## config.mk

```make
export PLATFORM = asap7
export DESIGN_NAME = tag_gen_arbiter
export DESIGN_NICKNAME = d
export VERILOG_FILES = /design/src/rtl/tag_gen_arbiter_pkg.sv /design/src/rtl/tag_gen_arbiter_rr_arbiter.sv /design/src/rtl/tag_gen_arbiter.sv
export SDC_FILE = /design/constraint.sdc
export NUM_CORES = 1
export LEC_CHECK = 0
export ABC_AREA = 1
export BUFFER_PORTS_ARGS = -buffer_cell BUFx2_ASAP7_75t_R
export CORE_ASPECT_RATIO = 0.5
export CORE_MARGIN = 2
export CORE_UTILIZATION = 45
export CORNER = TC
export DETAILED_ROUTE_END_ITERATION = 16
export PLACE_DENSITY = 0.76
export REMOVE_ABC_BUFFERS = 1
export SLEW_MARGIN = 20
export SYNTH_ARGS = -nofsm -noshare
export SYNTH_HDL_FRONTEND = slang
export SYNTH_SLANG_ARGS = --single-unit
```

## constraint.sdc

```tcl
# times in ps, capacitances in fF
create_clock -name clk -period 460 [get_ports clk]
set_clock_uncertainty 10 [all_clocks]
set_input_delay 69 -clock clk [delete_from_list [all_inputs] [get_ports clk]]
set_output_delay 69 -clock clk [all_outputs]
set_load 0.5 [all_outputs]
```

## src/rtl/tag_gen_arbiter_pkg.sv

```systemverilog
// tag_pkg: constants and types shared by the tag_gen_arbiter block and
// the tag_generation engine it fronts.
//   DATA_W     : engine data width
//   TAG_W      : engine tag width
//   ENGINE_LAT : default engine latency in clock edges
//   state_t    : arbiter FSM states
package tag_pkg;

  localparam int DATA_W     = 32;
  localparam int TAG_W      = 8;
  localparam int ENGINE_LAT = 1;

  typedef enum logic [1:0] {
    ST_IDLE = 2'd0,
    ST_WAIT = 2'd1,
    ST_RESP = 2'd2
  } state_t;

endpackage

```

## src/rtl/tag_gen_arbiter_rr_arbiter.sv

```systemverilog
// rr_arbiter: purely combinational round-robin grant selection.
//   req       : request vector, one bit per requester
//   ptr       : index that has highest priority this round
//   grant     : one-hot grant, zero when no request is set
//   grant_idx : binary index of the granted requester
//   any_req   : at least one request bit is set
module rr_arbiter #(
  parameter int NUM_REQ = 4,
  parameter int PTR_W   = (NUM_REQ > 1) ? $clog2(NUM_REQ) : 1
) (
  input  logic [NUM_REQ-1:0] req,
  input  logic [PTR_W-1:0]   ptr,
  output logic [NUM_REQ-1:0] grant,
  output logic [PTR_W-1:0]   grant_idx,
  output logic               any_req
);

  logic           found;
  logic [PTR_W:0] pos;
  logic [PTR_W-1:0] idx;

  // Scan ptr, ptr+1, ... with wrap; the first set bit wins.
  always_comb begin
    grant     = '0;
    grant_idx = '0;
    found     = 1'b0;
    pos       = '0;
    idx       = '0;
    for (int k = 0; k < NUM_REQ; k++) begin
      pos = {1'b0, ptr} + (PTR_W+1)'(k);
      if (pos >= (PTR_W+1)'(NUM_REQ)) begin
        pos = pos - (PTR_W+1)'(NUM_REQ);
      end
      idx = pos[PTR_W-1:0];
      if (!found && req[idx]) begin
        found      = 1'b1;
        grant[idx] = 1'b1;
        grant_idx  = idx;
      end
    end
  end

  assign any_req = |req;

endmodule

```

## src/rtl/tag_gen_arbiter.sv

```systemverilog
// tag_gen_arbiter: shares one registered tag_generation engine among
// NUM_REQ requesters, one transaction in flight at a time.
//   clk, reset : rising-edge clock, asynchronous active-low reset
//   req_valid  : per-requester request valid
//   req_data   : packed request data, requester i at [i*DATA_W +: DATA_W]
//   req_ready  : one-hot accept, only in IDLE
//   rsp_valid  : one-hot response valid for the originating requester
//   rsp_ready  : per-requester response accept
//   rsp_tag    : returned tag, qualified by rsp_valid
//   eng_data   : data driven to the engine, held for the whole transaction
//   eng_tag    : tag returned by the engine
//   busy       : high whenever the FSM is not IDLE
module tag_gen_arbiter #(
  parameter int NUM_REQ    = 4,
  parameter int DATA_W     = tag_pkg::DATA_W,
  parameter int TAG_W      = tag_pkg::TAG_W,
  parameter int ENGINE_LAT = tag_pkg::ENGINE_LAT
) (
  input  logic                      clk,
  input  logic                      reset,
  input  logic [NUM_REQ-1:0]        req_valid,
  input  logic [NUM_REQ*DATA_W-1:0] req_data,
  output logic [NUM_REQ-1:0]        req_ready,
  output logic [NUM_REQ-1:0]        rsp_valid,
  input  logic [NUM_REQ-1:0]        rsp_ready,
  output logic [TAG_W-1:0]          rsp_tag,
  output logic [DATA_W-1:0]         eng_data,
  input  logic [TAG_W-1:0]          eng_tag,
  output logic                      busy
);

  import tag_pkg::*;

  localparam int PTR_W = (NUM_REQ > 1) ? $clog2(NUM_REQ) : 1;
  localparam int CNT_W = 4;

  state_t             state;
  logic [PTR_W-1:0]   rr_ptr;
  logic [PTR_W-1:0]   id;
  logic [CNT_W-1:0]   cnt;
  logic [NUM_REQ-1:0] grant;
  logic [PTR_W-1:0]   grant_idx;
  logic               any_req;
  logic               req_hs;

  rr_arbiter #(
    .NUM_REQ (NUM_REQ),
    .PTR_W   (PTR_W)
  ) u_rr_arbiter (
    .req       (req_valid),
    .ptr       (rr_ptr),
    .grant     (grant),
    .grant_idx (grant_idx),
    .any_req   (any_req)
  );

  assign req_ready = (state == ST_IDLE && any_req) ? grant : '0;
  assign req_hs    = |(req_valid & req_ready);
  assign rsp_valid = (state == ST_RESP) ? (NUM_REQ'(1) << id) : '0;
  assign busy      = (state != ST_IDLE);

  // cnt is loaded with ENGINE_LAT and the tag is captured on the edge
  // where it has reached zero, i.e. ENGINE_LAT+1 edges after the grant.
  always_ff @(posedge clk or negedge reset) begin
    if (!reset) begin
      state    <= ST_IDLE;
      rr_ptr   <= '0;
      id       <= '0;
      cnt      <= '0;
      eng_data <= '0;
      rsp_tag  <= '0;
    end else begin
      case (state)
        ST_IDLE: begin
          if (req_hs) begin
            eng_data <= req_data[int'(grant_idx)*DATA_W +: DATA_W];
            id       <= grant_idx;
            cnt      <= CNT_W'(ENGINE_LAT);
            rr_ptr   <= (grant_idx == PTR_W'(NUM_REQ-1)) ? '0 : grant_idx + 1'b1;
            state    <= ST_WAIT;
          end
        end
        ST_WAIT: begin
          if (cnt == '0) begin
            rsp_tag <= eng_tag;
            state   <= ST_RESP;
          end else begin
            cnt <= cnt - 1'b1;
          end
        end
        ST_RESP: begin
          if (rsp_ready[id]) begin
            state <= ST_IDLE;
          end
        end
        default: state <= ST_IDLE;
      endcase
    end
  end

endmodule

```

==> flow_summary.toml, run 1 <==
[min_path]
min_from = "eng_tag[7]"
hold_class = "in2reg"

[finish]
final_nets = 985
final_common_cell = "BUFx2"
diodes = 0
syn_to_final_growth_pct = 26.7
layout_common_cells = "BUFx2 (195), INVx1 (119), AOI21x1 (102)"
drive_above_1_share = 0.314

[critical_path]
cp-end-kind = "primary output"
cp_max_fo = 10
cp.required_ps = 381
worstSetupPathType = "reg2out"
startpoint = "rr_ptr[0]"
critPathLaunchType = "register"
arrival_ps = 365
reg2reg_from = "rr_ptr[0]"

[synthesis]
syn_inst = 606
avgSynthCellArea_um2 = 0.112
synth_seq_cells = 50
ys_seq_area_frac = 0.278
syn_area_um2 = 68.1
synth.distinct_cells = 29
yosys_warnings = 1

[routing]
antenna_left = 0
drc_errors = 0
drtIter0Drc = 66
dr.pass1.iters = 4
m4WireLength_um = 152
wl_m2_um = 569
routedWlPerCell_um = 1.98
dr_wl_m3_um = 833
num_vias = 5734
viasPerCell = 6.36
routed_wirelength_um = 1790

[global_route]
grt_pass1_wl_um = 2780
grt_use_total = 0.0786
grt_pass1_vias = 5542
gr-total-overflow = 0
grt_max_degree = 81

[sta]
slew_violations = 0
worstMarginPinSlew_ps = 191
setup_viol = 0
rsz0062_at_grt = "no"
finalHoldViolCount = 0
relSlewSlack = 0.404
period_minus_slack_ps = 444
timing.fmax_mhz = 2250
post-route-period-util = 0.965
whs_ps = 15.1

[clocking]
clockBufferDepth = 2
tritoncts = "built"
path_clk_slew_ps = 29
clk_latency_ps = 59
cts_num_sinks = 50
clock-root-buffer = "BUFx4"
cts_buffers = 5
h-tree-depth = 2

[floorplanning]
initial_core_util = 0.470
die_w_um = 21.4
core_area_um2 = 145
rows = 31
io-pin-count = 195
die_area_um2 = 272
fp.dieH_um = 12.7

[job]
cap_violations = 0

[placement]
place_congestion = 0.552
portBuffers = 194
dp_hpwl_um = 1400

[status]
status = "completed"
[timing repair]
| action | 4_1_cts | 5_1_grt |
|---|---|---|
| setup buffers | 8 | 0 |
| hold buffers | 0 | 1 |
| endpoints found under the hold margin | 0 | 5 |
| setup endpoints to repair | 3 | 3 |
| pin swaps | 3 | 0 |
| gates resized for setup | 2 | 3 |
[state kept, by name (all words and copies together), names as in the netlist]
register	cells
cnt	4
eng_data	32
rsp_tag	8
state	2
rr_ptr	2
id	2
[stage by stage]
stage                     setup TNS, ps   util  area [um2]  worst slack (ps)  cells
after floorplan                  -13406      -        67.0              -371    618
after global placement                0  0.579        84.0              38.0    883
after detailed placement              0  0.579        84.0              31.7    883
after CTS                             0  0.590        85.7              7.59    899
after global routing                  0  0.595        86.3            0.0590    902
final                                 0  0.595        86.3              16.2    902
[synth_stat cells, drive strengths merged]
| master | n | share of area |
|---|---|---|
| NAND3 | 18 | 0.042 |
| NOR2 | 70 | 0.092 |
| AO21 | 32 | 0.041 |
| AND2 | 28 | 0.038 |
| OR3 | 2 | 0.0026 |
| BUF | 37 | 0.049 |
| AOI211 | 1 | 0.0026 |
| XOR2 | 1 | 0.0024 |
| TIEHI | 1 | 0.00064 |
| OR4 | 1 | 0.0015 |
| AOI22 | 1 | 0.0021 |
| AND3 | 26 | 0.033 |
| AOI21 | 102 | 0.17 |
| OAI21 | 26 | 0.045 |
| INV | 124 | 0.081 |
| DFFASRHQN | 50 | 0.28 |
| OA21 | 3 | 0.0045 |
| NAND2 | 82 | 0.11 |
| XNOR2 | 1 | 0.0026 |
[area by class of cell]
type,instances,area (um2)
Clock buffer,6,0.685
Clock inverter,2,0.146
Fill cell,847,58.8
Inverter,124,5.55
Multi-Input combinational cell,394,40.3
Sequential cell,50,19.0
Tap cell,62,1.81
Tie cell,50,2.19
Timing Repair Buffer,214,16.7
[final timing paths]
check / end / slack, ps / cells past startpoint
max in group asynchronous: rsp_tag[0] / 326 / 4
hold / removal: rsp_tag[7] / 15 / 2
min in group asynchronous: eng_data[11] / 16 / 2
hold reg to reg: cnt[1] / 50 / 1
setup reg to reg: eng_data[23] / 40 / 13
setup / recovery: req_ready[1] / 16 / 12
[per-layer routing]
layer,global-route usage,vias to the layer above,part of all wire
M1,-,2284,-
M2,0.144,2928,0.32
M3,0.157,332,0.47
M4,0.0304,190,0.085
M5,0.0558,0,0.13
M6,0,0,0
M7,0,-,0
[worst max-delay path: stages (launching register included)]
cell,delay (ps)
DFFASRHQNx1,64
BUFx6f,29
NOR2x1,24
NOR2x1,16
NOR2x1,20
NOR2x2,18
NAND2x1,20
OAI21x1,21
NAND2x2,21
NOR2x1,19
NAND2x1,20
INVx1,10
BUFx2,20
[cells by family (layout without fill, tap and decap cells)]
kind of cell    Yosys count  in the layout  share of synthesized area
flops                    50             50                      0.278
other cells               1             50                   0.000642
simple gates            227            227                      0.317
buf+inv                 161            346                      0.130
xor+xnor                  2              2                    0.00492
compound gates          165            165                      0.269
Power of run 1 is not shown: default switching activity piles up to over one toggle a cycle in this logic, so the estimate is an artifact.
==> inputs of run 2 (changes only) <==
CTS_BUF_LIST = BUFx8_ASAP7_75t_R   (was unset)
PLACE_DENSITY = 0.86   (was 0.76)
==> flow_summary.toml, run 2 (synthesized netlist as in run 1, its figures left out) <==
[floorplanning]
rows = 31
fp.dieH_um = 12.7
die_w_um = 21.4
die_area_um2 = 272
core_area_um2 = 145
initial_core_util = 0.470
io-pin-count = 195

[finish]
largest_reg_flops = 32
diodes = 0
final_common_cell = "BUFx2"
multi_input_area_um2 = 40.3
final_nets = 980
syn_to_final_growth_pct = 26.5
fillCellCount = 824
layout_common_cells = "BUFx2 (194), INVx1 (121), AOI21x1 (102)"
top_regs = "eng_data: 32 flops, rsp_tag: 8 flops, cnt: 4 flops"
register_area_um2 = 19.0
top_register = "eng_data"
drive_above_1_share = 0.309
finalNonFillerCells = 897

[sta]
setup_viol = 0
period_minus_slack_ps = 448
rsz0062_at_grt = "no"
slew_violations = 0
post-route-period-util = 0.974
timing.fmax_mhz = 2230
worstMarginPinSlew_ps = 190
whs_ps = 0.648
finalHoldViolCount = 0
relSlewSlack = 0.405

[clocking]
clock-root-buffer = "BUFx8"
path_clk_slew_ps = 21
tritoncts = "built"
cts_num_sinks = 50
cts_buffers = 5
h-tree-depth = 2
clockBufferDepth = 2
clk_latency_ps = 51
cts_hold_buf = 0

[critical_path]
r2r_cells = 15
ff2ff_setup_slack_ps = 29
cp-end-kind = "primary output"
arrival_ps = 369
worstSetupPathType = "reg2out"
cp.required_ps = 381
cp_max_fo = 10
critPathLaunchType = "register"

[global_route]
grt_pass1_vias = 5698
gr-total-overflow = 0
grt_use_total = 0.0797
grt_pass1_wl_um = 2840
grt_max_degree = 81

[placement]
place_congestion = 0.552
dp_hpwl_um = 1450
portBuffers = 194
dp_cells = 882

[routing]
num_vias = 5753
drtIter0Drc = 144
routedWlPerCell_um = 2.03
viasPerCell = 6.41
dr.pass1.iters = 4
drc_errors = 0
routed_wirelength_um = 1820
antenna_left = 0

[status]
status = "completed"

[job]
cap_violations = 0

[min_path]
hold_class = "in2async"
==> run 2: final timing paths <==
| check | endpoint | startpoint |
|---|---|---|
| setup / recovery | req_ready[2] | rr_ptr[0] |
| hold / removal | rsp_tag[1] | reset |
| setup reg to reg | eng_data[19] | rr_ptr[0] |
| hold reg to reg | cnt[1] | cnt[1] |
| max in group asynchronous | eng_data[23] | reset |
| min in group clk | rsp_tag[0] | eng_tag[0] |
==> run 2: per-layer routing <==
layer	vias to the layer above	wire length [um]	part of all wire	global-route usage
M7	-	0	0	0
M6	0	0	0	0
M5	2	232	0.13	0.0563
M4	187	147	0.081	0.0259
M3	348	898	0.49	0.167
M2	2942	539	0.30	0.141
M1	2274	-	-	-
==> run 2: per-stage QoR <==
| step | utilization | area (um2) | setup WS (ps) | setup TNS, ps |
|---|---|---|---|---|
| finish | 0.594 | 86.2 | 11.9 | 0 |
| global route | 0.594 | 86.2 | 0.731 | 0 |
| CTS | 0.587 | 85.2 | 0.600 | 0 |
| detailed placement | 0.578 | 83.9 | 35.0 | 0 |
| global placement | 0.578 | 83.9 | 43.1 | 0 |
| floorplan | - | 67.0 | -371 | -13406 |
==> run 2: area by class of cell <==
class | instances | share of cell area
clock inverters | 3 | 0.00237
inverters | 124 | 0.0643
clock buffers | 5 | 0.0102
well taps | 62 | 0.0210
repair buffers | 209 | 0.189
multi-input cells | 394 | 0.468
flip-flops and latches | 50 | 0.220
tie cells | 50 | 0.0254
==> run 2: repair_timing <==
action                                  CTS  global route
endpoints found under the hold margin     0             0
endpoints found under the setup margin    1             3
resized for setup                         0             3
pin swaps                                 1             2
setup buffers                             3             2
==> run 2: worst max-delay path, stage by stage, from the launching register on <==
cell and delay, ps:
DFFASRHQNx1 60, BUFx4f 33, XNOR2x1 39, NOR2x1 27
NOR2x2 19, NAND2x1 20, OAI21x1 22, NAND2x2 26
AND2x2 30, AND2x2 22, BUFx2 18
Power of run 2 is left out for the same reason.
==> inputs of run 3 (changes only) <==
PLACE_DENSITY = 0.87   (was 0.86)
SKIP_CTS_REPAIR_TIMING = 1   (was unset)
SYNTH_HIERARCHICAL = 1   (was unset)
SYNTH_MINIMUM_KEEP_SIZE = 0   (was unset)
==> flow_summary.toml, run 3 <==
[synthesis]
synth.distinct_cells = 30
syn_area_um2 = 62.5
ys_seq_area_frac = 0.303
yosys_warnings = 33
synth_commonest_cells = "NAND2x1 (71), INVx1 (63), DFFASRHQNx1 (50)"
synth_top_area_frac = 0.303
avgSynthCellArea_um2 = 0.122
syn_inst = 513
synth_area_leaders = "DFFASRHQNx1 (30%), NAND2x1 (9.9%), OAI21x1 (8.2%)"
synth_most_common_cell = "NAND2x1"
synth.largest_area_cell = "DFFASRHQNx1"
synthArstFlopShare = 1.00
synth_seq_cells = 50
ys.flop_type = "DFFASRHQNx1"

[floorplanning]
rows = 30
fp.dieH_um = 12.3
io-pin-count = 195
die_area_um2 = 255
core_area_um2 = 134
initial_core_util = 0.466
die_w_um = 20.7

[critical_path]
critPathLaunchType = "register"
arrival_ps = 376
cp.required_ps = 381
cp_max_fo = 7
worstSetupPathType = "reg2out"
cp-end-kind = "primary output"

[sta]
fin_setup_tns_ps = 0
relSlewSlack = 0.265
slew_violations = 0
post-route-period-util = 0.990
finalHoldViolCount = 0
setup_viol = 0
timing.fmax_mhz = 2200
worstMarginPinSlew_ps = 235
period_minus_slack_ps = 455
rsz0062_at_grt = "yes"

[clocking]
tritoncts = "built"
path_clk_slew_ps = 20
h-tree-depth = 2
clockBufferDepth = 2
clk_latency_ps = 50
clock-root-buffer = "BUFx8"
cts_buffers = 5
cts_num_sinks = 50

[global_route]
grt_pass1_vias = 5244
grt_use_total = 0.0757
gr-total-overflow = 0
grt_max_degree = 51
grt_pass1_wl_um = 2530

[placement]
dp_hpwl_um = 1390
place_congestion = 0.583
placed_area_um2 = 79.4
portBuffers = 194

[finish]
final_common_cell = "BUFx2"
syn_to_final_growth_pct = 30.0
final_cell_area_um2 = 81.3
top_register = "eng_data"
diodes = 0
largest_reg_flops = 32
fillCellCount = 765
final_nets = 900
layout_common_cells = "BUFx2 (194), NAND2x1 (69), INVx1 (61)"
top_regs = "eng_data: 32 flops, rsp_tag: 8 flops, cnt: 4 flops"
drive_above_1_share = 0.465

[min_path]
hold_class = "in2reg"

[routing]
routedWlPerCell_um = 1.99
drc_errors = 0
antenna_left = 0
dr.pass1.iters = 4
viasPerCell = 6.41
num_vias = 5223
drtIter0Drc = 82
routed_wirelength_um = 1630

[job]
cap_violations = 0

[status]
status = "completed"
-- run 3: worst max-delay path, cell delays in order (launching register included) --
cell and delay [ps]:
DFFASRHQNx1 71, INVx3 26, INVx3 17, NAND2x2 16, AOI21x1 20, NOR2x2 24
OAI21x1 33, NOR2x2 25, NAND2x1 16, NAND3x1 23, INVx1 18, NOR2x2 14
BUFx2 21
-- run 3: through the flow --
step                      cells  worst slack (ps)   util  hold slack (ps)
after floorplan             532              -362      -             37.8
after global placement      803             -1.26  0.592             46.3
after detailed placement    803             -16.3  0.592             46.7
after CTS                   811             -20.7  0.600             27.3
after global routing        815             -8.19  0.605             26.0
final                       815              4.80  0.605             27.2
-- run 3: cell type report --
| type | instances | area (um2) | share of cell area |
|---|---|---|---|
| inverters | 65 | 2.97 | 0.0366 |
| repair buffers | 215 | 16.5 | 0.203 |
| flip-flops and latches | 50 | 19.0 | 0.233 |
| tie cells | 50 | 2.19 | 0.0269 |
| clock inverters | 3 | 0.204 | 0.00251 |
| clock buffers | 5 | 0.875 | 0.0108 |
| well taps | 60 | 1.75 | 0.0215 |
| multi-input cells | 367 | 37.8 | 0.465 |
-- run 3: metal layers --
| metal | part of all wire | wire [um] | vias up | global-route usage |
|---|---|---|---|---|
| M7 | 0 | 0 | - | 0 |
| M6 | 0 | 0 | 0 | 0 |
| M5 | 0.11 | 186 | 0 | 0.0436 |
| M4 | 0.13 | 205 | 140 | 0.0440 |
| M3 | 0.46 | 746 | 352 | 0.153 |
| M2 | 0.30 | 487 | 2638 | 0.132 |
| M1 | - | - | 2093 | - |
-- run 3: cells by family after synthesis --
kind of cell / share of synthesized area
AO/OA/AOI/OAI: 0.290
AND/OR/NAND/NOR: 0.305
buffers and inverters: 0.0958
other: 0.000700
flip-flops: 0.303
XOR/XNOR: 0.00536
-- run 3: worst paths after layout --
| kind | start | endpoint | slack [ps] | depth (start not counted) |
|---|---|---|---|---|
| max in group asynchronous | reset | eng_data[29] | 337 | 1 |
| hold / removal | eng_tag[7] | rsp_tag[7] | 27 | 2 |
| setup reg to reg | rr_ptr[0] | rr_ptr[0] | 8 | 15 |
| hold reg to reg | eng_data[24] | eng_data[24] | 46 | 1 |
| setup / recovery | rr_ptr[0] | req_ready[2] | 5 | 12 |
| min in group asynchronous | reset | rsp_tag[6] | 43 | 1 |
Power of run 3 is left out for the same reason.
